--- src/rtl/decode_pkg.sv ---
// rtl/decode_pkg.sv - decode-stage shared types
package decode_pkg;

    typedef logic [31:0] inst_t;

endpackage

--- src/rtl/instruction_fetch_pkg.sv ---
// rtl/instruction_fetch_pkg.sv - fetch-stage shared types and constants
package instruction_fetch_pkg;

    localparam int unsigned FETCH_XLEN = 32;
    localparam int unsigned INST_BYTES = 4;

    typedef enum logic {
        FETCH_RUN   = 1'b0,
        FETCH_DRAIN = 1'b1
    } fetch_state_e;

    typedef struct packed {
        logic [FETCH_XLEN-1:0] pc;
        decode_pkg::inst_t     inst;
    } fetch_entry_t;

endpackage

--- src/rtl/fetch_queue.sv ---
// rtl/fetch_queue.sv - small synchronous FIFO with flush, count, full and empty
module fetch_queue
    import instruction_fetch_pkg::*;
#(
    parameter int unsigned DEPTH = 2,
    parameter type T = fetch_entry_t,
    localparam int unsigned AW = (DEPTH > 1) ? $clog2(DEPTH) : 1,
    localparam int unsigned CW = $clog2(DEPTH) + 1
) (
    input  logic          clk_i,
    input  logic          rst_ni,
    input  logic          flush_i,
    input  logic          push_i,
    input  T              wdata_i,
    input  logic          pop_i,
    output T              rdata_o,
    output logic [CW-1:0] count_o,
    output logic          full_o,
    output logic          empty_o
);

    T              mem_q [DEPTH];
    logic [AW-1:0] wr_ptr_q;
    logic [AW-1:0] rd_ptr_q;
    logic [CW-1:0] count_q;
    logic          do_push;
    logic          do_pop;

    // A pop frees a slot in the same cycle, so push+pop is legal even when full.
    assign empty_o = (count_q == '0);
    assign full_o  = (count_q == CW'(DEPTH));
    assign do_pop  = pop_i & ~empty_o;
    assign do_push = push_i & (~full_o | do_pop);
    assign rdata_o = mem_q[rd_ptr_q];
    assign count_o = count_q;

    // Storage and pointers; DEPTH is a power of two so pointers wrap naturally.
    always_ff @(posedge clk_i or negedge rst_ni) begin
        if (!rst_ni) begin
            wr_ptr_q <= '0;
            rd_ptr_q <= '0;
            count_q  <= '0;
            for (int i = 0; i < DEPTH; i++) begin
                mem_q[i] <= '0;
            end
        end else if (flush_i) begin
            wr_ptr_q <= '0;
            rd_ptr_q <= '0;
            count_q  <= '0;
        end else begin
            if (do_push) begin
                mem_q[wr_ptr_q] <= wdata_i;
                wr_ptr_q        <= wr_ptr_q + 1'b1;
            end
            if (do_pop) begin
                rd_ptr_q <= rd_ptr_q + 1'b1;
            end
            count_q <= count_q + CW'(do_push) - CW'(do_pop);
        end
    end

    a_no_overflow: assert property (@(posedge clk_i) disable iff (!rst_ni)
        !(push_i && full_o && !do_pop && !flush_i));

endmodule

--- src/rtl/instruction_fetch.sv ---
// rtl/instruction_fetch.sv - PC owner, imem request issue, fetch queue to decode, redirect handling
module instruction_fetch
    import instruction_fetch_pkg::*;
#(
    parameter int unsigned     XLEN        = FETCH_XLEN,
    parameter logic [XLEN-1:0] RESET_PC    = XLEN'(32'h0000_0000),
    parameter int unsigned     QUEUE_DEPTH = 2
) (
    input  logic              clk_i,
    input  logic              rst_ni,
    input  logic              redirect_i,
    input  logic [XLEN-1:0]   redirect_pc_i,
    output logic              imem_req_valid_o,
    input  logic              imem_req_ready_i,
    output logic [XLEN-1:0]   imem_req_addr_o,
    input  logic              imem_rsp_valid_i,
    input  logic [31:0]       imem_rsp_data_i,
    output logic              inst_valid_o,
    input  logic              inst_ready_i,
    output decode_pkg::inst_t inst_o,
    output logic [XLEN-1:0]   pc_o
);

    localparam int unsigned CW = $clog2(QUEUE_DEPTH) + 1;
    localparam logic [CW:0] SLOTS = (CW + 1)'(QUEUE_DEPTH);

    fetch_state_e    state_q, state_d;
    logic [XLEN-1:0] pc_q, pc_d;
    logic [CW-1:0]   inflight_q, inflight_d;
    logic [CW-1:0]   drop_cnt_q, drop_cnt_d;

    logic            req_valid;
    logic            req_fire;
    logic            rsp_keep;
    logic [CW:0]     used_slots;

    fetch_entry_t    q_wdata;
    fetch_entry_t    q_head;
    logic [CW-1:0]   q_count;
    logic            q_full;
    logic            q_empty;

    logic [XLEN-1:0] pcq_head;
    logic [CW-1:0]   pcq_count;
    logic            pcq_full;
    logic            pcq_empty;
    logic            unused_status;

    // Credits cover queued plus in-flight fetches, so a response always has a slot.
    assign used_slots = {1'b0, q_count} + {1'b0, inflight_q};
    assign req_valid  = rst_ni & (state_q == FETCH_RUN) & ~redirect_i & (used_slots < SLOTS);
    assign req_fire   = req_valid & imem_req_ready_i;
    assign rsp_keep   = imem_rsp_valid_i & (state_q == FETCH_RUN) & ~redirect_i;

    assign imem_req_valid_o = req_valid;
    assign imem_req_addr_o  = pc_q;

    assign q_wdata.pc   = pcq_head;
    assign q_wdata.inst = imem_rsp_data_i;

    assign inst_valid_o = ~q_empty & ~redirect_i;
    assign inst_o       = q_head.inst;
    assign pc_o         = q_head.pc;

    assign unused_status = ^{q_full, pcq_count, pcq_full, pcq_empty};

    fetch_queue #(
        .DEPTH (QUEUE_DEPTH),
        .T     (fetch_entry_t)
    ) u_payload_q (
        .clk_i   (clk_i),
        .rst_ni  (rst_ni),
        .flush_i (redirect_i),
        .push_i  (rsp_keep),
        .wdata_i (q_wdata),
        .pop_i   (inst_valid_o & inst_ready_i),
        .rdata_o (q_head),
        .count_o (q_count),
        .full_o  (q_full),
        .empty_o (q_empty)
    );

    fetch_queue #(
        .DEPTH (QUEUE_DEPTH),
        .T     (logic [XLEN-1:0])
    ) u_pc_q (
        .clk_i   (clk_i),
        .rst_ni  (rst_ni),
        .flush_i (redirect_i),
        .push_i  (req_fire),
        .wdata_i (pc_q),
        .pop_i   (rsp_keep),
        .rdata_o (pcq_head),
        .count_o (pcq_count),
        .full_o  (pcq_full),
        .empty_o (pcq_empty)
    );

    // Next-state: PC advance, in-flight tracking, and stale-response drain control.
    always_comb begin
        state_d    = state_q;
        pc_d       = pc_q;
        drop_cnt_d = drop_cnt_q;
        inflight_d = inflight_q + CW'(req_fire) - CW'(imem_rsp_valid_i);
        if (req_fire) begin
            pc_d = pc_q + XLEN'(INST_BYTES);
        end
        case (state_q)
            FETCH_RUN: begin
                if (redirect_i) begin
                    drop_cnt_d = inflight_q - CW'(imem_rsp_valid_i);
                    if (drop_cnt_d != '0) begin
                        state_d = FETCH_DRAIN;
                    end
                end
            end
            FETCH_DRAIN: begin
                if (imem_rsp_valid_i) begin
                    drop_cnt_d = drop_cnt_q - CW'(1);
                    if (drop_cnt_q == CW'(1)) begin
                        state_d = FETCH_RUN;
                    end
                end
            end
            default: state_d = FETCH_RUN;
        endcase
        if (redirect_i) begin
            pc_d = {redirect_pc_i[XLEN-1:2], 2'b00};
        end
    end

    // State register.
    always_ff @(posedge clk_i or negedge rst_ni) begin
        if (!rst_ni) begin
            state_q    <= FETCH_RUN;
            pc_q       <= RESET_PC;
            inflight_q <= '0;
            drop_cnt_q <= '0;
        end else begin
            state_q    <= state_d;
            pc_q       <= pc_d;
            inflight_q <= inflight_d;
            drop_cnt_q <= drop_cnt_d;
        end
    end

    a_rsp_has_owner: assert property (@(posedge clk_i) disable iff (!rst_ni)
        !(imem_rsp_valid_i && inflight_q == '0));

endmodule

--- config.mk ---
export PLATFORM = asap7
export DESIGN_NAME = instruction_fetch
export DESIGN_NICKNAME = d
export VERILOG_FILES = /design/src/rtl/decode_pkg.sv /design/src/rtl/instruction_fetch_pkg.sv /design/src/rtl/fetch_queue.sv /design/src/rtl/instruction_fetch.sv
export SDC_FILE = /design/constraint.sdc
export NUM_CORES = 1
export LEC_CHECK = 0
export ABC_AREA = 1
export BUFFER_PORTS_ARGS = -buffer_cell BUFx3_ASAP7_75t_R
export CAP_MARGIN = 5
export CORE_AREA = 1 1 29 18
export CORNER = WC
export CTS_BUF_LIST = BUFx4_ASAP7_75t_R BUFx8_ASAP7_75t_R
export CTS_CLUSTER_DIAMETER = 20
export CTS_CLUSTER_SIZE = 30
export DETAILED_ROUTE_END_ITERATION = 10
export DIE_AREA = 0 0 30 19
export SYNTH_ARGS = -nofsm -noshare
export SYNTH_HDL_FRONTEND = slang
export SYNTH_SLANG_ARGS = --single-unit
--- constraint.sdc ---
# times in ps, capacitances in fF
create_clock -name clk_i -period 970 [get_ports clk_i]
set_input_delay 97 -clock clk_i [delete_from_list [all_inputs] [get_ports clk_i]]
set_output_delay 97 -clock clk_i [all_outputs]
set_load 2 [all_outputs]
-- Word level (Yosys, flattened, before mapping)
Index checks and enable logic that the tools add are counted.
- bits of input ports: 70
- register bits after elaboration: 237
- logic and storage cells: 111
- muxes and demuxes: 32
- reduce and logical (&&, ||, !) cells: 13
- add/subtract/negate cells: 14
- equal/unequal tests: 5
- bitwise operators: 24
- $lt $le $gt $ge: 7
- operators by type and width (kind ; count):
    64-bit two-way mux ; 4
    32-bit two-way mux ; 6
    128-bit bitwise mux ; 1
    64-bit bitwise mux ; 1
    64-bit demux with 1-bit select ; 1
    32-bit by 3-bit adder with 32-bit output (second input constant) ; 1
    32-bit demux with 1-bit select ; 1
    1-bit bitwise AND ; 12
    1-bit two-way mux ; 12
    2-bit nonzero test ; 6
    2-bit >= comparator (second input constant) ; 4
    2-bit two-way mux ; 4
    1-bit NOT with 2-bit output ; 4
    2-bit by 1-bit subtractor with 2-bit output ; 4
    2-bit by 1-bit adder with 2-bit output ; 3
    1-bit NOT ; 6
    2-bit AND reduction ; 3
    1-bit adder (second input constant) ; 4
    2-bit equality test (second input constant) ; 2
    2-bit logical NOT ; 2
    2-bit by 1-bit less-than comparator with 1-bit output (second input constant) ; 2
    2-bit != test (second input constant) ; 2
    2-bit case mux with 2 select lines ; 1
    2-bit by 2-bit adder with 3-bit output ; 1
    other kinds (6) ; 8

-- Logic depth before layout (Yosys ltp)
Gate-level depths: netlist of the first run.
- depth after elaboration: 10
- gate-level depth with buffers: 11

-- By module
Synthesis of the first run repeated with hierarchy kept, for this count alone.
- cell total of the unflattened synthesis: 1246
- area, all modules: 191.115 um^2
- by module, submodules not included (module ; cells an instance ; times used ; area each (um^2)):
    fetch_queue at u_payload_q ; 587 ; 1 ; 97.190
    fetch_queue at u_pc_q ; 309 ; 1 ; 51.190
    instruction_fetch ; 350 ; 1 ; 42.734

-- Least setup slack after synthesis of the first run
OpenSTA, ideal clock, no wires.
- kind: reg2reg
- start point: reg inflight_q[1]
- end point: reg u_pc_q.mem_q[43] (netlist name)
- stages on the path, launching flop included: 9
- library setup time: 40.3 ps
- data arrival time: 406.5 ps
- data required time: 929.7 ps
- slack: 523.2 ps
- buffers on the path: 1
- path through: DFFASRHQNx1 NAND2x1 NOR2x1 NAND3x2 NOR2x2 NAND2x2 BUFx3 NAND2x1 OAI21x1
- word-level cells in the longest chain between the ends: 6
- ends and longest elaborated chain (element ; line ; RTL):
    start: declaration ; instruction_fetch.sv:29 ; logic [CW-1:0] inflight_q, inflight_d;
    start signal: assignment ; instruction_fetch.sv:142 ; inflight_q <= inflight_d;
    2-bit by 2-bit adder with 3-bit output ; instruction_fetch.sv:50 ; assign used_slots = {1'b0, q_count} + {1'b0, inflight_q};
    3-bit by 2-bit less-than comparator with 1-bit output ; instruction_fetch.sv:51 ; assign req_valid = rst_ni & (state_q == FETCH_RUN) & ~redirect_i & (used_slots < SLOTS);
    1-bit bitwise AND ; instruction_fetch.sv:51 ;
    1-bit bitwise AND ; instruction_fetch.sv:52 ; assign req_fire = req_valid & imem_req_ready_i;
    1-bit bitwise AND ; fetch_queue.sv:33 ; assign do_push = push_i & (~full_o | do_pop);
    2-bit AND reduction (no source line) ; -- ;
    end signal: indexed assignment ; fetch_queue.sv:52 ; mem_q[wr_ptr_q] <= wdata_i;
    end: declaration ; fetch_queue.sv:22 ; T mem_q [DEPTH];
No other way between the ends.
A chain may end at the register's enable or synchronous reset.

-- Final worst setup path of the first run
- start point: reg u_payload_q.rd_ptr_q
- end point: out inst_o[2]
- word-level cells in the longest chain between the ends: 4
- ends and longest elaborated chain (element ; line ; RTL):
    start: declaration ; fetch_queue.sv:24 ; logic [AW-1:0] rd_ptr_q;
    start signal: assignment ; fetch_queue.sv:56 ; rd_ptr_q <= rd_ptr_q + 1'b1;
    1-bit NOT with 2-bit output (not written as such) ; fetch_queue.sv:34 ; assign rdata_o = mem_q[rd_ptr_q];
    64-bit two-way mux (not written as such) (3 in series) ; fetch_queue.sv:34 ;
    end: declaration ; instruction_fetch.sv:20 ; output decode_pkg::inst_t inst_o,
No other way between the ends. The select of a mux whose other input is x is not followed.

==> results of run 1 <==
[cells by family (layout without fill, tap and decap cells)]
kind of cell / Yosys count / after routing / synth area share
flip-flops: 227 / 227 / 0.475
AND/OR/NAND/NOR: 478 / 478 / 0.238
AO/OA/AOI/OAI: 375 / 375 / 0.212
other: 2 / 231 / 0.000483
buffers and inverters: 181 / 321 / 0.0627
XOR/XNOR: 13 / 13 / 0.0115
[power groups by stage]
stage	clock, mW	combinational [mW]	sequential [mW]
floorplan	0	0.285	0.374
global placement	0	0.362	0.387
detailed placement	0	0.364	0.389
CTS	0.100	0.368	0.382
global route	0.106	0.386	0.388
finish	0.0977	0.365	0.382
[Yosys cell counts (all sizes together)]
cell type and instances:
AND4 2, XOR2 13, DFFASRHQN 227, OR3 3
TIELO 1, BUF 97, AND2 73, AO21 164
OA21 62, NAND2 106, NAND3 10, AOI211 1
OAI21 75, AO221 1, AND3 37, AOI21 69
TIEHI 1, NOR3 1, NOR2 244, AOI22 2
AO31 1, INV 84, OR2 2
[path summary, 6_finish.rpt]
path,endpoint,cells after the start
setup / recovery,inst_o[2],5
hold / removal,imem_req_addr_o[9],3
setup reg to reg,u_pc_q.mem_q[40],10
hold reg to reg,drop_cnt_q[1],1
max in group asynchronous,imem_req_addr_o[24],4
min in group asynchronous,u_payload_q.mem_q[40],3
[layer usage]
metal  up-vias  GRT usage  part of all wire
M1        4586          -                 -
M2        7114      0.221              0.44
M3         628      0.156              0.45
M4         146     0.0196             0.075
M5           0     0.0156             0.032
M6           0          0                 0
M7           -          0                 0
[sequential cells by signal, indices dropped and copies added, names as in the netlist]
signal	cells
u_payload_q.rd_ptr_q	1
u_pc_q.count_o	2
u_pc_q.wr_ptr_q	1
u_payload_q.mem_q	124
u_payload_q.count_o	2
drop_cnt_q	2
u_pc_q.mem_q	60
imem_req_addr_o	30
state_q	1
inflight_q	2
u_payload_q.wr_ptr_q	1
u_pc_q.rd_ptr_q	1
[critical path: cells and delay by family, from the launching register on]
family          cells  cell delay [ps]
flops               1               93
compound gates      1               38
buf+inv             4              359
[through the flow]
step	utilization	total power [mW]	instances	hold slack (ps)	cell area [µm²]
floorplan	-	0.659	1505	68.8	191
global placement	0.438	0.749	1753	94.7	205
detailed placement	0.438	0.753	1753	97.7	205
CTS	0.448	0.851	1798	0.401	210
global route	0.448	0.880	1801	0.561	210
finish	0.448	0.844	1801	5.60	210
[cell type report]
| type | instances | area [µm²] |
|---|---|---|
| Fill cell | 2422 | 258 |
| Sequential cell | 227 | 86.1 |
| Multi-Input combinational cell | 866 | 83.5 |
| Timing Repair Buffer | 225 | 19.5 |
| Tie cell | 231 | 10.1 |
| Tap cell | 156 | 4.55 |
| Inverter | 84 | 3.79 |
| Clock buffer | 11 | 1.92 |
| Clock inverter | 1 | 0.350 |
[timing repair]
item,4_1_cts,5_1_grt
setup buffers,0,0
hold endpoints to repair,81,4
hold buffers,33,3
resized for setup,0,0
==> metrics.cfg, run 1 <==
[power_and_ir_drop]
intPower_uw = 545
p_per_area_nw_per_um2 = 4020
pwr-share-clk = 0.116
p_comb_frac = 0.432
power_switching_uw = 297
leakage_nw = 2020
sequentialPowerShare = 0.452
ir_drop_mv = 1.70
switching_share = 0.352

[global_routing]
grt_max_degree = 84
grt_usage = 0.0839
overflow = 0
grt_pass1_wl_um = 6190
grt_pass1_vias = 11450

[layout]
final_cell_mix = 240 x NOR2x1, 227 x DFFASRHQNx1, 227 x TIEHIx1
syn_to_final_growth_pct = 15.9
layout_commonest_cell = NOR2x1
diodes = 0
nets = 1716
layout-drive-gt1-share = 0.244

[sta]
slew_violations = 0
tightest_slew_ps = 267
fin_crit_ps = 760
setup_viol = 0
rsz0062_at_grt = false
final.setup.worst_slack_ps = 210
fin_skew_ps = 8.86
relSlewSlack = 0.164
max_freq_ghz = 1.32
setup-tns-final_ps = 0
finalHoldViolCount = 0
fin_crit_sh = 0.784

[setup_path]
cp_cell_sequence = BUFx5, INVx4, BUFx5, AOI21x1, BUFx3
rr_startpoint = state_q
startpoint_type = flip-flop
endpoint_kind = output port
cp_slowest_cell = INVx4
critPathMaxStageDelay_ps = 123
cp_max_fo = 65
critPathKind = flip-flop to output port
r2r_setup_slack_ps = 331
crit_top_cell = BUFx5
crit_start = u_payload_q.rd_ptr_q
arrival_ps = 663
required_ps = 873

[clocking]
numCtsBuffers = 11
clk_latency_ps = 117
cts_tree = done
htreeDepth = 1
cts_max_path_buffers = 3
clk_pin_slew_ps = 47
clock_sinks = 227
root_buffer = BUFx8

[synthesis]
yosysSeqAreaShare = 0.475
ys_warn_count = 1
synth_cell_types = 31
syn-cell-area_um2 = 181
syn_inst = 1276
synth.avg_cell_area_um2 = 0.142
synth_top_area_frac = 0.475
yosys-top-cells-area = DFFASRHQNx1 48%, NOR2x1 12%, AO21x1 7.9%, NAND2x1 5.0%, OAI21x1 4.8%
yosysTopAreaCell = DFFASRHQNx1
synth_seq_cells = 227

[routing]
wire_per_inst_um = 2.21
wl_m3_um = 1790
drc = 0
drt-m2-wl_um = 1770
drt_iter0_markers = 192
drt_pass1_iterations = 3
postRouteAntennaNets = 0
viasPerCell = 6.93
num_vias = 12474
routed-wl-m4_um = 300
wl_um = 3990

[placement]
place_worst_setup_slack_ps = 319
routabilityCongestion = 0.553
portBuffers = 161
place_hpwl_um = 2800

[die]
start_util = 0.387
ios = 168
die_area_um2 = 570
coreArea_um2 = 468
die_h_um = 19
rows = 62
fp.dieW_um = 30

[worst_hold_path]
hp-class = input port to flip-flop
worstHoldStart = redirect_pc_i[9]

[flow_run]
drv_cap = 0

[status]
status = completed

Note: power is estimated with default switching activity, not from simulation.
==> run 2, diff against run 1 <==
==> constraint.sdc (replaced) <==
# times in ps, capacitances in fF
create_clock -name clk_i -period 700 [get_ports clk_i]
set_input_delay 70 -clock clk_i [delete_from_list [all_inputs] [get_ports clk_i]]
set_output_delay 70 -clock clk_i [all_outputs]
set_load 2 [all_outputs]
==> run 2 against run 1 <==
  * Clock power rose by 38%
  * Register-to-register slack got worse by 210 ps
  * Total power rose by 39%
  * Flip-flop and latch count did not move
  * Clock skew rose by 0.26 ps
  * Via count rose by 0.21%
  * Hold slack got worse by 0.70 ps
  * Sequential power rose by 38%
  * Final area rose by 2.4%
  * Critical path depth rose by 4
  * Critical path type is now flip-flop to flip-flop
  * Largest power group unchanged
==> metrics.cfg, run 2 (same netlist as run 1, synthesis figures left out) <==
[setup_path]
required_ps = 789  ; -84 ps
r2r-end = u_payload_q.mem_q[25]
endpoint_kind = flip-flop
critPathKind = flip-flop to flip-flop
startpoint_type = flip-flop
reg2reg_depth = 9  ; -1
cp_max_fo = 43  ; -34%
rr_startpoint = state_q
r2r_setup_slack_ps = 124  ; -207 ps
arrival_ps = 665  ; +2 ps

[global_routing]
grt_usage = 0.0831  ; -0.000707
grt_pass1_wl_um = 6160  ; -0.50%
grt_max_degree = 71  ; -15%
overflow = 0  ; unchanged
grt_pass1_vias = 11610  ; +1.4%

[power_and_ir_drop]
p_per_area_nw_per_um2 = 5460  ; +36%
intPower_uw = 759  ; +39%
sequentialPowerShare = 0.451  ; about the same
p_comb_frac = 0.434  ; +0.002
switching_share = 0.350  ; -0.00149
leakage_nw = 2080  ; +3.3%
power_switching_uw = 410  ; +38%
finalPower_mw = 1.17  ; +39%
ir_drop_mv = 2.34  ; +38%
pwr-share-clk = 0.115  ; about the same

[routing]
viasPerCell = 6.69  ; -3.4%
drt_iter0_markers = 253  ; +32%
drc = 0  ; unchanged
drt_pass1_iterations = 3  ; unchanged
num_vias = 12500  ; +0.21%
wire_per_inst_um = 2.12  ; -4.3%
postRouteAntennaNets = 0  ; unchanged
wl_um = 3960  ; -0.78%

[sta]
max_freq_ghz = 1.74
relSlewSlack = 0.252  ; +0.0877
finalHoldViolCount = 0  ; unchanged
fin_crit_sh = 0.823
setup-tns-final_ps = 0  ; unchanged
tightest_slew_ps = 239  ; -28.1 ps
rsz0062_at_grt = false
fin_skew_ps = 9.12  ; +0.265 ps
slew_violations = 0  ; unchanged
fin_crit_ps = 576
setup_viol = 0  ; unchanged
final.setup.worst_slack_ps = 124  ; -85.7 ps

[layout]
largest_register_ff_count = 124  ; unchanged
layout-drive-gt1-share = 0.274  ; +0.0296
syn_to_final_growth_pct = 18.6
final_cell_mix = 240 x NOR2x1, 227 x DFFASRHQNx1, 227 x TIEHIx1
nets = 1783  ; +3.9%
layout_commonest_cell = NOR2x1
top_register = u_payload_q.mem_q
diodes = 0  ; unchanged

[status]
status = completed

[clocking]
cts_tree = done
root_buffer = BUFx8
clk_latency_ps = 117  ; about the same
numCtsBuffers = 11  ; unchanged
clock_sinks = 227  ; unchanged
cts_setup_buffers = 0  ; unchanged
clk_pin_slew_ps = 47  ; about the same
htreeDepth = 1  ; unchanged
cts_max_path_buffers = 3  ; unchanged
ctsHoldBuffers = 95  ; +190%

[placement]
portBuffers = 161  ; unchanged
routabilityCongestion = 0.562  ; +1.6%
place_hpwl_um = 2750  ; -1.6%
place_worst_setup_slack_ps = 122  ; -197 ps

[die]
die_area_um2 = 570  ; unchanged
fp.dieW_um = 30  ; unchanged
ios = 168  ; unchanged
die_h_um = 19  ; unchanged
rows = 62  ; unchanged
coreArea_um2 = 468  ; unchanged
start_util = 0.387  ; unchanged

[flow_run]
drv_cap = 0  ; unchanged

[worst_hold_path]
holdPathEnd = imem_req_addr_o[5]
hp-class = input port to flip-flop
worstHoldStart = redirect_pc_i[5]
hold_depth = 4  ; +1

run 2: changes by cell type in the layout (fill, tap and decap cells not counted), sizes merged:
cell	previous run	this run
BUF	236	303
run 2: power groups by stage:
stage | registers, mW | clock network (mW) | logic (mW)
2_1_floorplan | 0.519 | 0 | 0.394
3_3_place_gp | 0.536 | 0 | 0.501
3_5_place_dp | 0.538 | 0 | 0.504
4_1_cts | 0.529 | 0.139 | 0.514
5_1_grt | 0.537 | 0.147 | 0.539
6_report | 0.529 | 0.135 | 0.509
run 2: stage by stage:
stage | utilization | instance area (µm²) | cells | hold WS, ps
detailed placement | 0.438 | 205 | 1754 | 78.3
finish | 0.459 | 215 | 1868 | 4.90
CTS | 0.458 | 214 | 1861 | 0.134
global placement | 0.438 | 205 | 1754 | 77.6
floorplan | - | 191 | 1505 | 41.8
global route | 0.459 | 215 | 1868 | 1.12
run 2: how the worst max path moves through the flow:
stage                                 end           from  slack, ps
finish              u_payload_q.mem_q[25]        state_q        124
global route             u_pc_q.mem_q[54]        state_q        100
CTS                 u_payload_q.mem_q[40]        state_q        130
floorplan                u_pc_q.mem_q[43]  inflight_q[1]        253
detailed placement       u_pc_q.mem_q[49]     redirect_i        122
global placement         u_pc_q.mem_q[50]     redirect_i        130
run 2: worst max-delay path, stage by stage, from the launching register on:
cell and delay, ps:
DFFASRHQNx1 145, INVx2 39, NOR2x2 24, NAND2x2 28, INVx2 27, OAI21x1 40
NOR2x2 83, BUFx6f 75, NOR2x1 28, AO21x1 30
run 2: final cells by class:
class	count	area [µm²]
fillers	2423	253
flip-flops and latches	227	86.1
multi-input cells	866	83.5
repair buffers	292	24.5
tie cells	231	10.1
well taps	156	4.55
inverters	84	3.79
clock buffers	11	1.92
clock inverters	1	0.350
run 2: metal layers:
| layer | wire [µm] | part of all wire | GRT usage | vias up |
|---|---|---|---|---|
| M1 | - | - | - | 4720 |
| M2 | 1720 | 0.43 | 0.217 | 7007 |
| M3 | 1760 | 0.45 | 0.154 | 628 |
| M4 | 326 | 0.082 | 0.0209 | 145 |
| M5 | 146 | 0.037 | 0.0176 | 0 |
| M6 | 0 | 0 | 0 | 0 |
| M7 | 0 | 0 | 0 | - |
==> run 3, diff against run 2 <==
==> constraint.sdc (replaced) <==
# times in ps, capacitances in fF
create_clock -name clk_i -period 520 [get_ports clk_i]
set_input_delay 52 -clock clk_i [delete_from_list [all_inputs] [get_ports clk_i]]
set_output_delay 52 -clock clk_i [all_outputs]
set_load 2 [all_outputs]
==> run 3 against run 2 <==
  * Core utilization rose by 1.2 points
  * First-iteration DRC count decreased by 11%
  * Sequential power up 33%
  * Die area is the same
  * Via count rose by 4.2%
  * Worst setup slack worse by 100 ps
  * Combinational power grew 39%
  * Flip-flop and latch count is the same
  * Routed wire length up 2.3%
  * Hold slack got worse by 0.70 ps
  * Non-clock buffer count grew 60
  * Critical endpoint is now inst_o[10]
==> metrics.cfg, run 3 (same netlist as run 1, synthesis figures left out) <==
[setup_path]
r2r_setup_slack_ps = 26  ; -98 ps
startpoint_type = flip-flop
cp_slowest_cell = DFFASRHQNx1
required_ps = 468  ; -321 ps
cp_cell_sequence = BUFx6f, BUFx4f, AND2x2, AOI21x1, BUFx3
cp_top_family = buffers and inverters
cp_max_fo = 31  ; -28%
path_buf_inv = 3  ; unchanged
arrival_ps = 447  ; -218 ps
rr_startpoint = state_q
r2r-end = u_pc_q.mem_q[12]
cp-endpoint = inst_o[10]
critPathKind = flip-flop to output port
worst-path-stages = 5  ; -4
endpoint_kind = output port
reg2reg_depth = 10  ; +1
critPathMaxStageDelay_ps = 121  ; -24 ps
crit_start = u_payload_q.rd_ptr_q

[status]
status = completed

[clocking]
clk_latency_ps = 118  ; +2 ps
htreeDepth = 1  ; unchanged
cts_tree = done
clk_pin_slew_ps = 45  ; -2 ps
numCtsBuffers = 11  ; unchanged
root_buffer = BUFx8
clock_sinks = 227  ; unchanged
cts_max_path_buffers = 3  ; unchanged

[die]
ios = 168  ; unchanged
die_h_um = 19  ; unchanged
die_area_um2 = 570  ; unchanged
coreArea_um2 = 468  ; unchanged
rows = 62  ; unchanged
fp.dieW_um = 30  ; unchanged
start_util = 0.387  ; unchanged

[global_routing]
grt_pass1_vias = 12006  ; +3.4%
grt_usage = 0.0849  ; +0.00174
grt_max_degree = 78  ; +9.9%
overflow = 0  ; unchanged
grt_pass1_wl_um = 6310  ; +2.4%

[sta]
finalHoldViolCount = 0  ; unchanged
relSlewSlack = 0.263  ; +0.0113
rsz0062_at_grt = true
fin_crit_ps = 499
setup_viol = 0  ; unchanged
tightest_slew_ps = 236  ; -3.63 ps
setup-tns-final_ps = 0  ; unchanged
fin_skew_ps = 8.98  ; -0.148 ps
fin_crit_sh = 0.960
max_freq_ghz = 2.00
slew_violations = 0  ; unchanged

[placement]
place_hpwl_um = 2870  ; +4.2%
dp.cells = 1794  ; +2.3%
routabilityCongestion = 0.550  ; -2.1%
portBuffers = 161  ; unchanged

[routing]
drt_pass1_iterations = 5  ; +2
drt-m2-wl_um = 1780  ; +3.8%
drc = 0  ; unchanged
routed-wl-m4_um = 319  ; -2.1%
wl_m3_um = 1790  ; +1.8%
wire_per_inst_um = 2.10  ; -0.93%
wl_um = 4040  ; +2.3%
num_vias = 13021  ; +4.2%
postRouteAntennaNets = 0  ; unchanged
drt_iter0_markers = 225  ; -11%
viasPerCell = 6.75  ; +0.93%

[power_and_ir_drop]
leakage_nw = 2210  ; +6.2%
p_per_area_nw_per_um2 = 7230  ; +32%
finalPower_mw = 1.59  ; +36%
ir_drop_mv = 3.03  ; +29%

[layout]
multi_input_area_um2 = 83.5  ; unchanged
largest_register_ff_count = 124  ; unchanged
layout_commonest_cell = NOR2x1
syn_to_final_growth_pct = 21.6
final_cell_mix = 240 x NOR2x1, 227 x DFFASRHQNx1, 227 x TIEHIx1
fillers = 2510  ; +3.6%
top_register = u_payload_q.mem_q
fin_cells = 1928  ; +3.2%
final_core_utilization = 0.470  ; +0.0116
layout-drive-gt1-share = 0.299  ; +0.0246
diodes = 0  ; unchanged
ff_latch_area_um2 = 86.1  ; unchanged
nets = 1843  ; +3.4%

[worst_hold_path]
hp-class = input port to flip-flop

[flow_run]
drv_cap = 0  ; unchanged

run 3: cell count changes in the layout (fill, tap and decap cells not counted):
cell    change
BUFx10      +2
BUFx12      +1
BUFx2      +44
BUFx3       +6
BUFx4       +1
BUFx4f      +1
BUFx5       -2
BUFx6f      +6
BUFx8       +1
run 3: worst min-delay path by stage:
stage,from,end,cells past startpoint
final,redirect_pc_i[22],imem_req_addr_o[22],5
after global routing,imem_rsp_valid_i,state_q,4
after CTS,redirect_pc_i[19],imem_req_addr_o[19],5
after detailed placement,rst_ni,u_payload_q.mem_q[50],1
after global placement,rst_ni,u_payload_q.mem_q[114],1
after floorplan,rst_ni,drop_cnt_q[0],0
run 3: tightest hold or removal path: stages:
cell and delay, ps:
BUFx2 23, BUFx3 25, NAND2x1 13, OA21x2 27, OAI21x1 10
run 3: layout make-up:
type | count | share of cell area
Sequential cell | 227 | 0.391
Clock inverter | 1 | 0.00159
Tap cell | 156 | 0.0207
Inverter | 84 | 0.0172
Clock buffer | 11 | 0.00874
Tie cell | 231 | 0.0459
Multi-Input combinational cell | 866 | 0.379
Timing Repair Buffer | 352 | 0.136
run 3: where the power goes:
part           leakage (nW)  internal [mW]  switching [mW]  total (mW)
sequential              562          0.595           0.107       0.702
combinational          1610          0.378           0.327       0.707
clock                  39.8         0.0595           0.123       0.183
run 3: timing repair:
action                                  CTS  global route
cloned                                    0             2
hold buffers                            118             0
endpoints found under the setup margin   54            38
resized for setup                         1             8
endpoints found under the hold margin   215             0
setup buffers                             0             2
run 3: layer usage:
layer | track usage | vias to the layer above | share of wire
M1 | - | 4840 | -
M2 | 0.226 | 7394 | 0.44
M3 | 0.156 | 645 | 0.44
M4 | 0.0180 | 142 | 0.079
M5 | 0.0182 | 0 | 0.036
M6 | 0 | 0 | 0
M7 | 0 | - | 0
run 3: per-stage QoR:
step / area (µm²) / worst slack (ps) / hold WS, ps
4_1_cts: 220 / 0.815 / 0.0172
3_3_place_gp: 209 / 47.2 / 49.1
2_1_floorplan: 191 / 73.2 / 23.8
6_report: 220 / 20.9 / 4.21
3_5_place_dp: 209 / 39.0 / 49.1
5_1_grt: 220 / -1.40 / 0.396
